==> config.mk <==
export PLATFORM = ihp-sg13g2
export DESIGN_NAME = inc_share_arbiter
export DESIGN_NICKNAME = d
export VERILOG_FILES = /design/src/rtl/inc_share_arbiter.sv
export SDC_FILE = /design/constraint.sdc
export NUM_CORES = 1
export LEC_CHECK = 0
export BUFFER_PORTS_ARGS = -buffer_cell sg13g2_buf_4
export CORE_ASPECT_RATIO = 1.5
export CORE_MARGIN = 24
export CORE_UTILIZATION = 54
export CTS_BUF_LIST = sg13g2_buf_8
export DETAILED_ROUTE_END_ITERATION = 10
export PLACE_DENSITY = 0.89
export REMOVE_ABC_BUFFERS = 1
export SYNTH_ARGS = -nofsm -noshare
export SYNTH_HDL_FRONTEND = slang
export SYNTH_SLANG_ARGS = --single-unit
export TNS_END_PERCENT = 100
==> constraint.sdc <==
create_clock -name clk -period 3.4 [get_ports clk]
set_clock_uncertainty 0.05 [all_clocks]
set_input_delay 0.34 -clock clk [delete_from_list [all_inputs] [get_ports clk]]
set_output_delay 0.34 -clock clk [all_outputs]
set_load 0.01 [all_outputs]
==> src/rtl/inc_share_arbiter.sv <==
// inc_share_arbiter
//   One registered WIDTH-bit incrementer shared by NUM_REQ requesters.
//   A round-robin arbiter picks one requester per accepted cycle. The result
//   register is single-entry and can be popped and reloaded in one cycle,
//   so throughput is one result per cycle.
//   Each result is tagged with the winning requester index and a carry flag.
//
//   Build option: define INC_SHARE_SAT_EN for a saturating increment, where an
//   all-ones operand stays all-ones. By default the result wraps to zero.
//   rsp_carry is 1 for an all-ones operand in both modes.
//
//   state    | meaning
//   ---------+----------------------------------------------------------
//   ST_EMPTY | result register empty; a winning request is accepted
//   ST_FULL  | result register holds a result; accept only when popped

module inc_share_arbiter #(
  parameter int WIDTH   = 16,
  parameter int NUM_REQ = 4,
  parameter int ID_W    = 2
) (
  input  logic                       clk,
  input  logic                       rst,
  input  logic [NUM_REQ-1:0]         req_valid,
  input  logic [NUM_REQ*WIDTH-1:0]   req_data,
  output logic [NUM_REQ-1:0]         req_ready,
  output logic                       rsp_valid,
  input  logic                       rsp_ready,
  output logic [WIDTH-1:0]           rsp_data,
  output logic [ID_W-1:0]            rsp_id,
  output logic                       rsp_carry
);

  typedef enum logic {
    ST_EMPTY = 1'b0,
    ST_FULL  = 1'b1
  } state_e;

  state_e            state_q, state_d;
  logic [ID_W-1:0]   rr_ptr_q, rr_ptr_d;
  logic [WIDTH-1:0]  data_q, data_d;
  logic [ID_W-1:0]   id_q, id_d;
  logic              carry_q, carry_d;

  logic              can_accept;
  logic              grant_found;
  logic [ID_W-1:0]   grant_idx;
  logic [ID_W-1:0]   scan_idx;
  logic [NUM_REQ-1:0] grant_vec;
  logic [WIDTH-1:0]  grant_op;
  logic [WIDTH-1:0]  inc_result;
  logic              op_all_ones;

  // Requester index after idx, wrapping at NUM_REQ (NUM_REQ need not be a power of two).
  function automatic logic [ID_W-1:0] next_idx(input logic [ID_W-1:0] idx);
    if (int'(idx) == NUM_REQ - 1) begin
      return '0;
    end
    return idx + ID_W'(1);
  endfunction

  // Reset blocks all grants. A full register accepts only in a cycle where it is popped.
  assign can_accept = rst && ((state_q == ST_EMPTY) || rsp_ready);

  // Round-robin search starting at rr_ptr; the first valid requester found wins.
  always_comb begin
    grant_vec   = '0;
    grant_idx   = '0;
    grant_found = 1'b0;
    scan_idx    = rr_ptr_q;
    for (int k = 0; k < NUM_REQ; k++) begin
      if (!grant_found && can_accept && req_valid[scan_idx]) begin
        grant_found = 1'b1;
        grant_idx   = scan_idx;
      end
      scan_idx = next_idx(scan_idx);
    end
    if (grant_found) begin
      grant_vec[grant_idx] = 1'b1;
    end
  end

  assign req_ready = grant_vec;

  // Select the winner's operand and form its increment.
  always_comb begin
    grant_op    = req_data[grant_idx*WIDTH +: WIDTH];
    op_all_ones = &grant_op;
`ifdef INC_SHARE_SAT_EN
    inc_result  = op_all_ones ? grant_op : grant_op + WIDTH'(1);
`else
    inc_result  = grant_op + WIDTH'(1);
`endif
  end

  // Next state: load on grant, drain on pop without grant, otherwise hold.
  always_comb begin
    state_d  = state_q;
    rr_ptr_d = rr_ptr_q;
    data_d   = data_q;
    id_d     = id_q;
    carry_d  = carry_q;
    case (state_q)
      ST_EMPTY: begin
        if (grant_found) begin
          state_d  = ST_FULL;
          data_d   = inc_result;
          id_d     = grant_idx;
          carry_d  = op_all_ones;
          rr_ptr_d = next_idx(grant_idx);
        end
      end
      ST_FULL: begin
        if (rsp_ready) begin
          if (grant_found) begin
            data_d   = inc_result;
            id_d     = grant_idx;
            carry_d  = op_all_ones;
            rr_ptr_d = next_idx(grant_idx);
          end else begin
            state_d = ST_EMPTY;
          end
        end
      end
      default: state_d = ST_EMPTY;
    endcase
  end

  // State and result registers. Reset drops any held result.
  always_ff @(posedge clk) begin
    if (!rst) begin
      state_q  <= ST_EMPTY;
      rr_ptr_q <= '0;
      data_q   <= '0;
      id_q     <= '0;
      carry_q  <= 1'b0;
    end else begin
      state_q  <= state_d;
      rr_ptr_q <= rr_ptr_d;
      data_q   <= data_d;
      id_q     <= id_d;
      carry_q  <= carry_d;
    end
  end

  assign rsp_valid = (state_q == ST_FULL);
  assign rsp_data  = data_q;
  assign rsp_id    = id_q;
  assign rsp_carry = carry_q;

endmodule

; ---- Yosys cells after proc, flatten, opt, wreduce, memory -nomap -nowiden
; Cells that the tools add are included.
[classes]
add_sub_neg = 5
n_lt_le_gt_ge = 6
eq_ne = 7
n_shift = 1
n_mux = 52
bitwise_logic = 1
n_reduce_logical = 15
[ops]
columns = cell, n
row1 = $shiftx 64x7->16, 1
row2 = $mux 2, 18
row3 = $mux 16, 2
row4 = $pmux 16 s2, 1
row5 = $mux 1, 21
row6 = $add 16x1->16 const B, 1
row7 = $reduce_and 16->1, 1
row8 = $lt 2x3->1 const B, 5
row9 = $logic_and 1x1->1, 9
row10 = $add 2x1->2 const B, 4
row11 = $bmux 1 s2, 4
row12 = $eq 2x1->1 const B, 4
row13 = $pmux 2 s2, 2
row14 = $mux 4, 1
row15 = $ne 2x2->1 const B, 2
row16 = $pmux 1 s2, 2
row17 = $logic_not 1->1, 3
row18 = $reduce_and 3->1, 1
row19 = $demux 1 s2, 1
row20 = $ge 2x1->1 const B, 1
row21 = $ne 2x1->1 const B, 1
row22 = $logic_or 1x1->1, 1
row23 = $not 1->1, 1
[word_totals]
ff_bits = 22
output_inout_bits = 24
word_cells = 92

; ---- Longest topological paths before layout
; Gate-level depths: netlist of run 1.
[logic_depth]
ltp_word = 26
ltp_mapped = 10

; ---- Least setup slack after synthesis of run 1
; No wires, ideal clock.
[synth_timing]
kind = in2reg
start = input req_valid[2]
end = register data_q[15] (netlist: rsp_data[15])
arrival_ns = 1.707
required_ns = 3.230
path_slack_ns = 1.523
stages = 10
n_path_buf = 2
path_cell_list = nor2b_1 -> a221oi_1 -> nor3_1 -> buf_8 -> a221oi_1 -> or4_1 -> buf_2 -> nor3_2 -> a21o_1 -> and4_1
[synth_between]
elab_chain_len = 21
word_cells_on_any_way = 31
[synth_rtl]
columns = item, line_no
row1 = "start, declared", 24  ; input logic [NUM_REQ-1:0] req_valid,
row2 = $bmux 1 s2, 72  ; if (!grant_found && can_accept && req_valid[scan_idx]) begin
row3 = $mux 1 (not written as such), 72
row4 = $logic_and 1x1->1, 72
row5 = $mux 1, 72
row6 = $logic_not 1->1, 72
row7 = $logic_and 1x1->1 (2 in a row), 72
row8 = $mux 1, 72
row9 = $logic_not 1->1, 72
row10 = [... 3 more ...], --
row11 = $logic_not 1->1, 72
row12 = $logic_and 1x1->1 (2 in a row), 72
row13 = $mux 2, 72
row14 = $shiftx 64x7->16, 87  ; grant_op = req_data[grant_idx*WIDTH +: WIDTH];
row15 = $add 16x1->16, 92  ; inc_result = grant_op + WIDTH'(1);
row16 = $mux 16 *, "105, 115"
row17 = $mux 16, 114  ; if (rsp_ready) begin
row18 = $pmux 16 s2 *, 103  ; case (state_q)
row19 = "end signal, assigned", 140  ; data_q <= data_d;
row20 = "end, declared", 41  ; logic [WIDTH-1:0] data_q, data_d;
; Every way passes the cells marked *; elsewhere a longest branch is shown, timed or not. The select of a mux whose other input is x is not followed.
; A chain may end at the register's enable or synchronous reset.

; ---- Final worst setup path of run 1
[layout_timing]
start = input rsp_ready
end = register data_q[12] (netlist: rsp_data[12])
[layout_between]
elab_chain_len = 21
word_cells_on_any_way = 26
[layout_rtl]
columns = item, line_no
row1 = "start, declared", 28  ; input logic rsp_ready,
row2 = $logic_or 1x1->1, 63  ; assign can_accept = rst && ((state_q == ST_EMPTY) || rsp_ready);
row3 = $logic_and 1x1->1, 63
row4 = $logic_and 1x1->1, 72
row5 = $mux 1, 72
row6 = $logic_not 1->1, 72
row7 = $logic_and 1x1->1 (2 in a row), 72
row8 = $mux 1, 72
row9 = $logic_not 1->1, 72
row10 = [... 3 more ...], --
row11 = $logic_not 1->1, 72
row12 = $logic_and 1x1->1 (2 in a row), 72
row13 = $mux 2, 72
row14 = $shiftx 64x7->16, 87
row15 = $add 16x1->16, 92
row16 = $mux 16, "105, 115"
row17 = $mux 16, 114
row18 = $pmux 16 s2, 103
; Several ways; a longest one is shown, not always the timed one. The select of a mux whose other input is x is not followed.

==> results.txt, run 1 <==
status = finished clean
Setup-failing EPs final = 0
final slew viol count = 0
pwr dens = 159.8 mW/mm²
post-DR vias/cell = 5.910
Tmin final = 2307 ps
post-synthesis area per instance = 16.28 µm²
clock buffer depth = 2
synthesis-stage register bit count = 22
Clock Latency Late Sink = 140 ps
Synth Flop Type = dfrbpq_1
routed wl Metal3 = 3482 µm
Rel. slew slack = 0.8417
most frequent CP cell = nor3_1
clock tree from TritonCTS = built
Metal2 Wirelength = 5557 µm
crit path cell chain = buf_4 -> nand2b_1 -> nand2_1 -> nor3_1 -> buf_2 -> mux4_1 -> nand4_1 -> nor3_2 -> buf_1 -> a21oi_1 -> nor3_1
largest net degree at the start of global routing = 9
final setup TNS = 0 ps
H-tree depth = 2
Num Clock Sinks = 22
Die ar. = 0.01594 mm²
Worst-path clk slew = 30 ps
Nets = 395
Setup crit start kind = input port
register area share after synthesis = 0.3311
smallest hold slack = 244.7 ps
Yosys cell types = 32
Die Y = 143.1 µm
HPWL after DPL = 7918 µm
diode count = 0
layout cell share with drive strength beyond 1 = 0.3210
slew at the pin closest to its max-slew limit = 397.0 ps
Tot GR Track Use = 0.08271
tap cell count = 0
Fmax = 0.4334 GHz
worst hold path type = flop to flop
Ys Warns = 1
initial antenna violation count = 0
area delta synth->final = 49.00%
Cells after Synth = 200
period utilisation layout = 0.6786
CTS buffer count = 5
I/O pin count = 95
Arrival @ worst endpoint = 2250 ps
CP max-delay cell = nor3_1
highest net fanout along the worst path = 8
vias in the first global route = 1,984
path type of the worst setup path = input port to flop
1st-pass router iterations = 4
CTS Hold Bufs = 0
first-pass GRT wire length = 14,000 µm
maxcap violations = 0
die width = 111.4 µm
DR vias = 1,915
Metal4 WL = 248 µm
post-CTS sizing = 0
initial core utilization = 0.5663
FP Rows = 24
GPL Wtd Cong = 0.5222
Pleak = 92.88 nW
maximum vdd drop = 1356 µV
CTS Root Cell = buf_8
Post-CTS Repair Setup Buffers = 0
# fillers = 246
antenna-violating nets left = 0
max incr delay on CP = 350 ps
DRT iter0 DRCs = 153
WP data required = 3350 ps
max-fanout violation count = 0
# port buffers = 94
Avg WL per Cell = 28.67 µm
total grt overflow = 0
RSZ-0062 raised after global routing = false
Final Hold Viols = 0
Synth Cell Area = 0.003255 mm²
CP Capture Type = flop
core area = 0.005748 mm²
final WL = 9288 µm
DRC errors left = 0
-- cells by family (layout without fill, tap and decap cells) --
| kind of cell | after synthesis | after routing | synth area share |
|---|---|---|---|
| mux | 17 | 17 | 0.1867 |
| xor+xnor | 5 | 5 | 0.02230 |
| buf+inv | 23 | 126 | 0.06578 |
| simple gates | 97 | 97 | 0.2782 |
| other cells | 1 | 22 | 0.002230 |
| compound gates | 35 | 35 | 0.1137 |
| flops | 22 | 22 | 0.3311 |
-- per-stage QoR --
step,util,worst slack [ps],total power [W],instance area (µm²),instances
after floorplan,-,759.4,0.0004985,3253,209
after global placement,0.8213,1037,0.0005919,4721,317
after detailed placement,0.8213,979.1,0.0005963,4721,317
after CTS,0.8438,1124,0.0007763,4850,324
after global routing,0.8438,881.8,0.0008110,4850,324
final,0.8438,1093,0.0007748,4850,324
-- path summary, 6_finish.rpt --
check,start,end,slack (ps),depth (start not counted)
min,rsp_data[4],rsp_data[4],240,2
max reg2reg,rr_ptr_q[0],rsp_data[12],1200,10
min reg2reg,rsp_data[4],rsp_data[4],240,2
max,rsp_ready,rsp_data[12],1090,11
-- worst max-delay path, delay by kind of cell --
family | cells | cell delay (ps)
AND/OR/NAND/NOR | 6 | 1110
AO/OA/AOI/OAI | 1 | 130
buffers and inverters | 3 | 490
multiplexers | 1 | 180
-- power by group --
part / switching, W / internal (W)
logic: 0.0000918 / 0.000119
registers: 0.00000807 / 0.000377
clock network: 0.0000691 / 0.000110
-- layout by cell type, fill, tap and decap left out, types with 2 or more instances in the layout --
| master | netlist | routed |
|---|---|---|
| dfrbpq_1 | 22 | 22 |
| buf_1 | 7 | 13 |
| tiehi | 1 | 22 |
| mux4_1 | 15 | 15 |
| nand2_1 | 12 | 12 |
| or3_2 | 2 | 2 |
| nand4_1 | 3 | 3 |
| and2_1 | 7 | 7 |
| buf_4 | 0 | 94 |
| buf_8 | 4 | 5 |
| nand2b_1 | 13 | 13 |
| nand3_1 | 7 | 7 |
| inv_1 | 11 | 13 |
| a21oi_1 | 15 | 15 |
| nor3_1 | 18 | 18 |
| or4_1 | 2 | 2 |
| nor2b_1 | 2 | 2 |
| a221oi_1 | 7 | 7 |
| nor4_1 | 3 | 3 |
| mux2_1 | 2 | 2 |
| o21ai_1 | 9 | 9 |
| and4_1 | 6 | 6 |
| a21o_1 | 2 | 2 |
| xnor2_1 | 4 | 4 |
| nor2_1 | 18 | 18 |
-- layout make-up --
class / count / area, µm² / area share
tie: 22 / 159.7 / 0.03292
clock buffer: 5 / 117.9 / 0.02432
sequential: 22 / 1078 / 0.2222
inverter: 11 / 59.88 / 0.01235
timing repair buffer: 108 / 1468 / 0.3027
multi-input combinational: 154 / 1956 / 0.4033
clock inverter: 2 / 10.89 / 0.002245
-- registers in the layout, indices dropped and copies added, names as in the netlist --
| signal | cells |
|---|---|
| rsp_data | 16 |
| rr_ptr_q | 2 |
| rsp_id | 2 |
| rsp_carry | 1 |
| rsp_valid | 1 |
-- routing by layer --
layer,part of all wire,vias up,global-route usage
Metal4,0.027,0,0
Metal3,0.37,43,0.1085
Metal2,0.60,874,0.2404
Metal1,-,998,-
Metal5,0,-,0
-- synthesized netlist by cell type, drive strengths merged, types with 4 or more instances --
cell	instances	area (µm²)
a221oi	7	101.6
a21oi	16	150.6
o21ai	9	81.65
and2	7	63.50
nand3	7	63.50
inv	11	59.88
nor2	18	130.6
mux4	15	571.5
nand2b	13	117.9
and4	6	87.09
xnor2	4	58.06
dfrbpq	22	1078
nor3	19	179.6
buf	12	154.2
nand2	12	87.09
No activity file was read; power rests on OpenSTA's default activity.
==> run 2, diff against run 1 <==
CORE_UTILIZATION = 50   (was 54)
PLACE_DENSITY = 0.83   (was 0.89)
clock period = 2.3 ns   (was 3.4 ns; I/O delays follow)
==> run 2 against run 1 <==
Against the previous run: routed wire length shrank 2.5%; utilization is 5.7 points lower; clock power up 49%; cell area increased by 0.79%; sequential power increased by 48%; count of clock-buffer cells in the layout unchanged; critical endpoint is now rsp_data[7]; via count decreased by 0.57%.
==> results.txt, run 2 (synthesized netlist as in run 1, its figures left out) <==
Tmin final = 2095 ps
final worst setup slack = 204.6 ps (was 1093 ps)
total grt overflow = 0 (unchanged)
DR vias = 1,904 (was 1,915)
1st-pass router iterations = 4 (unchanged)
Metal2 Wirelength = 5308 µm (was 5557 µm)
pre-CTS setup slack = 112.4 ps (was 979.1 ps)
CTS Hold Bufs = 0 (unchanged)
Post-CTS Repair Setup Buffers = 0 (unchanged)
die width = 113.9 µm (was 111.4 µm)
DRC errors left = 0 (unchanged)
highest net fanout along the worst path = 8 (unchanged)
total power = 0.001148 W (was 0.0007748 W)
commonest non-fill, non-tap cell in the layout = buf_4 (unchanged)
Switching Fraction = 0.2176 (was 0.2182)
slew at the pin closest to its max-slew limit = 380.4 ps (was 397.0 ps)
utilization after layout = 0.7866 (was 0.8438)
area delta synth->final = 50.17% (was 49.00%)
WP data required = 2260 ps (was 3350 ps)
Nets = 398 (was 395)
clock buffer depth = 2 (unchanged)
Die ar. = 0.01672 mm² (was 0.01594 mm²)
sequential power share = 0.496 (was 0.497)
Metal4 WL = 266 µm (was 248 µm)
vias in the first global route = 1,999 (was 1,984)
tap cell count = 0 (unchanged)
clock group share of total power = 0.232 (was 0.231)
post-CTS sizing = 0 (unchanged)
maxcap violations = 0 (unchanged)
first-pass GRT wire length = 14,030 µm (was 14,000 µm)
Die Y = 146.8 µm (was 143.1 µm)
final setup TNS = 0 ps (unchanged)
Pleak = 120.4 nW (was 92.88 nW)
# port buffers = 94 (unchanged)
status = finished clean (unchanged)
Rel. slew slack = 0.8483 (was 0.8417)
CTS Root Cell = buf_8 (unchanged)
final slew viol count = 0 (unchanged)
final WL = 9057 µm (was 9288 µm)
clock tree from TritonCTS = built (unchanged)
DP Cell Count = 320 (was 317)
CTS buffer count = 5 (unchanged)
Clock Latency Late Sink = 140 ps (about the same)
H-tree depth = 2 (unchanged)
Worst-path clk slew = 30 ps (about the same)
routed wl Metal3 = 3483 µm (was 3482 µm)
Layout Cells excl Fill = 327 (was 324)
DRT iter0 DRCs = 107 (was 153)
HPWL after DPL = 7905 µm (was 7918 µm)
antenna-violating nets left = 0 (unchanged)
GPL Wtd Cong = 0.5450 (was 0.5222)
core area = 0.006214 mm² (was 0.005748 mm²)
diode count = 0 (unchanged)
Fmax = 0.4772 GHz
RSZ-0062 raised after global routing = false (unchanged)
Setup-failing EPs final = 0 (unchanged)
Arrival @ worst endpoint = 2050 ps (was 2250 ps)
layout cell share with drive strength beyond 1 = 0.3211 (was 0.3210)
logic gate share of total power = 0.273 (was 0.272)
Avg WL per Cell = 27.70 µm (was 28.67 µm)
I/O pin count = 95 (unchanged)
Tot GR Track Use = 0.07703 (was 0.08271)
pwr dens = 234.8 mW/mm² (was 159.8 mW/mm²)
post-DR vias/cell = 5.823 (was 5.910)
FP Rows = 25 (was 24)
Internal Power = 0.0008977 W (was 0.0006057 W)
most frequent cells in the layout = buf_4 (94), dfrbpq_1 (22), tiehi (22), nor2_1 (18), nor3_1 (18) (unchanged)
worst hold path type = input port to flop (was flop to flop)
Setup crit start kind = flop (was input port)
switching power total = 0.0002497 W (was 0.0001690 W)
Final Hold Viols = 0 (unchanged)
path type of the worst setup path = flop to flop (was input port to flop)
initial core utilization = 0.5238 (was 0.5663)
CP Capture Type = flop (unchanged)
maximum vdd drop = 1381 µV (was 1356 µV)
period utilisation layout = 0.9111
max reg flops = 16 (unchanged)
Num Clock Sinks = 22 (unchanged)
initial antenna violation count = 0 (unchanged)
max-fanout violation count = 0 (unchanged)
largest net degree at the start of global routing = 9 (unchanged)
[run 2: through the flow]
stage	instance area (µm²)	hold WS (ps)
floorplan	3253	248.5
global placement	4759	237.2
detailed placement	4759	239.6
CTS	4888	208.9
global route	4888	218.5
finish	4888	215.4
[run 2: routing by layer]
layer / vias up / GRT usage / share of wire
Metal5: - / 0 / 0
Metal4: 0 / 0.001115 / 0.029
Metal3: 51 / 0.1056 / 0.38
Metal2: 851 / 0.2127 / 0.59
Metal1: 1002 / - / -
[run 2: area by class of cell]
cell class / count / area (µm²)
tie: 22 / 159.7
clock buffer: 5 / 117.9
fill: 287 / 1326
clock inverter: 2 / 10.89
timing repair buffer: 111 / 1506
multi-input combinational: 154 / 1956
inverter: 11 / 59.88
sequential: 22 / 1078
[run 2: power by group through the flow]
stage | logic [W] | clock network [W] | registers (W)
after floorplan | 0.000161 | 0 | 0.000576
after global placement | 0.000305 | 0 | 0.000573
after detailed placement | 0.000311 | 0 | 0.000574
after CTS | 0.000312 | 0.000268 | 0.000570
after global routing | 0.000340 | 0.000283 | 0.000571
final | 0.000313 | 0.000266 | 0.000569
[run 2: worst max-delay path: stages (launching register included)]
cell and delay [ps]:
dfrbpq_1 190, nand2b_1 90, nand3b_1 160, a21oi_2 320, mux4_1 300, nand4_1 220
nor3_2 270, buf_1 160, xnor2_1 110, a21oi_1 80
[run 2: path summary, 6_finish.rpt]
| path | start | endpoint | slack [ps] | depth (start not counted) |
|---|---|---|---|---|
| worst max-delay path | rr_ptr_q[0] | rsp_data[7] | 200 | 9 |
| worst min-delay path | rst | rsp_data[14] | 220 | 3 |
| worst max register to register | rr_ptr_q[0] | rsp_data[7] | 200 | 9 |
| worst min register to register | rsp_data[6] | rsp_data[6] | 240 | 2 |
==> run 3, diff against run 2 <==
CORE_UTILIZATION = 30   (was 50)
PLACE_DENSITY = unset   (was 0.83)
==> run 3 against run 2 <==
Against the previous run: via count down 3.9%; combinational power about the same; maximum frequency up 3.1%; utilization shrank 32 points; die area up 40%; first-iteration DRC count down 21%; largest cell class unchanged; setup slack better by 62 ps; final cell count is the same; clock power about the same; global-route usage decreased by 2.2 points; total power grew 0.25%.
==> results.txt, run 3 (synthesized netlist as in run 1, its figures left out) <==
status = finished clean (unchanged)
DRT iter0 DRCs = 84 (was 107)
WP data required = 2280 ps (was 2260 ps)
Worst-path clk slew = 30 ps (about the same)
smallest hold slack = 231.8 ps (was 215.4 ps)
Avg WL per Cell = 29.24 µm (was 27.70 µm)
Die Y = 175.6 µm (was 146.8 µm)
core area = 0.01060 mm² (was 0.006214 mm²)
Nets = 398 (unchanged)
period utilisation layout = 0.8841 (was 0.9111)
clock tree from TritonCTS = built (unchanged)
commonest non-fill, non-tap cell in the layout = buf_4 (unchanged)
FP Rows = 33 (was 25)
max-fanout violation count = 0 (unchanged)
Hold Path End = rsp_data[8] (was rsp_data[14])
hold_sp = rst (unchanged)
diode count = 0 (unchanged)
Die ar. = 0.02336 mm² (was 0.01672 mm²)
maximum vdd drop = 2872 µV (was 1381 µV)
total grt overflow = 0 (unchanged)
initial core utilization = 0.3071 (was 0.5238)
sequential power share = 0.495 (was 0.496)
Final Hold Viols = 0 (unchanged)
I/O pin count = 95 (unchanged)
post-CTS sizing = 0 (unchanged)
clock buffer depth = 2 (unchanged)
path type of the worst setup path = input port to flop (was flop to flop)
Fmax = 0.4918 GHz (was 0.4772 GHz)
CP Capture Type = flop (unchanged)
footprint of the multi-input gates = 0.001956 mm² (unchanged)
Tot GR Track Use = 0.05494 (was 0.07703)
utilization after layout = 0.4634 (was 0.7866)
Arrival @ worst endpoint = 2010 ps (was 2050 ps)
largest net degree at the start of global routing = 9 (unchanged)
GPL Wtd Cong = 0.5544 (was 0.5450)
R2R depth = 10 (was 9)
Worst Setup SP = req_valid[2] (was rr_ptr_q[0])
Setup-failing EPs final = 0 (unchanged)
DR vias = 1,830 (was 1,904)
maxcap violations = 0 (unchanged)
Num Clock Sinks = 22 (unchanged)
antenna-violating nets left = 0 (unchanged)
initial antenna violation count = 0 (unchanged)
slew at the pin closest to its max-slew limit = 351.3 ps (was 380.4 ps)
post-DR vias/cell = 5.596 (was 5.823)
CTS buffer count = 5 (unchanged)
final slew viol count = 0 (unchanged)
Setup crit start kind = input port (was flop)
1st-pass router iterations = 4 (unchanged)
die width = 133.1 µm (was 113.9 µm)
vias in the first global route = 1,946 (was 1,999)
Internal Power = 0.0009002 W (was 0.0008977 W)
r2r startpoint = rsp_valid (was rr_ptr_q[0])
Tmin final = 2033 ps (was 2095 ps)
H-tree depth = 2 (unchanged)
Hold Crit Depth = 3 (unchanged)
CTS Root Cell = buf_8 (unchanged)
final WL = 9561 µm (was 9057 µm)
HPWL after DPL = 8335 µm (was 7905 µm)
layout cell share with drive strength beyond 1 = 0.3272 (was 0.3211)
R2R Setup Slk = 270 ps (was 200 ps)
most frequent cells in the layout = buf_4 (95), dfrbpq_1 (22), tiehi (22), nor2_1 (18), nor3_1 (18) (was buf_4 (94), dfrbpq_1 (22), tiehi (22), nor2_1 (18), nor3_1 (18))
Rel. slew slack = 0.8599 (was 0.8483)
Switching Fraction = 0.2172 (was 0.2176)
switching power total = 0.0002499 W (was 0.0002497 W)
max reg flops = 16 (unchanged)
final setup TNS = 0 ps (unchanged)
Clock Latency Late Sink = 140 ps (about the same)
area delta synth->final = 50.89% (was 50.17%)
DRC errors left = 0 (unchanged)
logic gate share of total power = 0.275 (was 0.273)
worst hold path type = input port to flop (unchanged)
pwr dens = 234.2 mW/mm² (was 234.8 mW/mm²)
Post-CTS Repair Setup Buffers = 0 (unchanged)
RSZ-0062 raised after global routing = false (unchanged)
Pleak = 387.9 nW (was 120.4 nW)
highest net fanout along the worst path = 8 (unchanged)
# port buffers = 94 (unchanged)
tap cell count = 0 (unchanged)
# fillers = 656 (was 287)
sequential cell area = 0.001078 mm² (unchanged)
first-pass GRT wire length = 13,770 µm (was 14,030 µm)
Critical R2R Capture = rsp_data[15] (was rsp_data[7])
CTS Hold Bufs = 0 (unchanged)
clock group share of total power = 0.231 (was 0.232)
## run 3: changes by cell type in the layout (fill, tap and decap cells not counted)
cell / change
buf_1: -2
buf_4: +1
buf_8: +1
## run 3: cell type report
type                       instances  share of cell area
clock inverter                     2            0.002216
clock buffer                       5             0.02401
multi-input combinational        154              0.3982
inverter                          11             0.01219
tie                               22             0.03251
sequential                        22              0.2194
timing repair buffer             111              0.3114
## run 3: worst max path at each step
stage	slack (ps)	depth (start not counted)	endpoint
finish	270	11	rsp_data[15]
floorplan	-230	8	rsp_data[15]
detailed placement	170	11	rsp_data[15]
global route	90	10	rsp_data[15]
global placement	200	11	rsp_data[15]
CTS	300	10	rsp_data[15]
## run 3: layer usage
metal   wire, µm  vias up  track usage
Metal5         0        -            0
Metal4        94        0            0
Metal3      3946       26      0.08141
Metal2      5520      796       0.1455
Metal1         -     1008            -
## run 3: worst max-delay path, stage by stage
cell      delay, ps
buf_4            80
nor2b_1         100
a221oi_1         90
nor3_1          280
buf_8           160
buf_2           150
mux4_1          250
nor3_2          170
buf_1           200
nand4_1         170
and4_1          130
## run 3: stage by stage
step	setup WS [ps]	cells	area [µm²]	total power, W
floorplan	-230.6	209	3253	0.0007369
global placement	196.0	320	4783	0.0008864
detailed placement	165.3	320	4783	0.0008919
CTS	304.9	327	4912	0.001159
global route	93.84	327	4912	0.001204
finish	266.6	327	4912	0.001151
## run 3: power groups by stage
stage,combinational [W],clock (W),sequential (W)
6_report,0.000316,0.000265,0.000569
5_1_grt,0.000344,0.000288,0.000572
4_1_cts,0.000319,0.000270,0.000570
3_5_place_dp,0.000318,0,0.000574
3_3_place_gp,0.000313,0,0.000573
2_1_floorplan,0.000161,0,0.000576
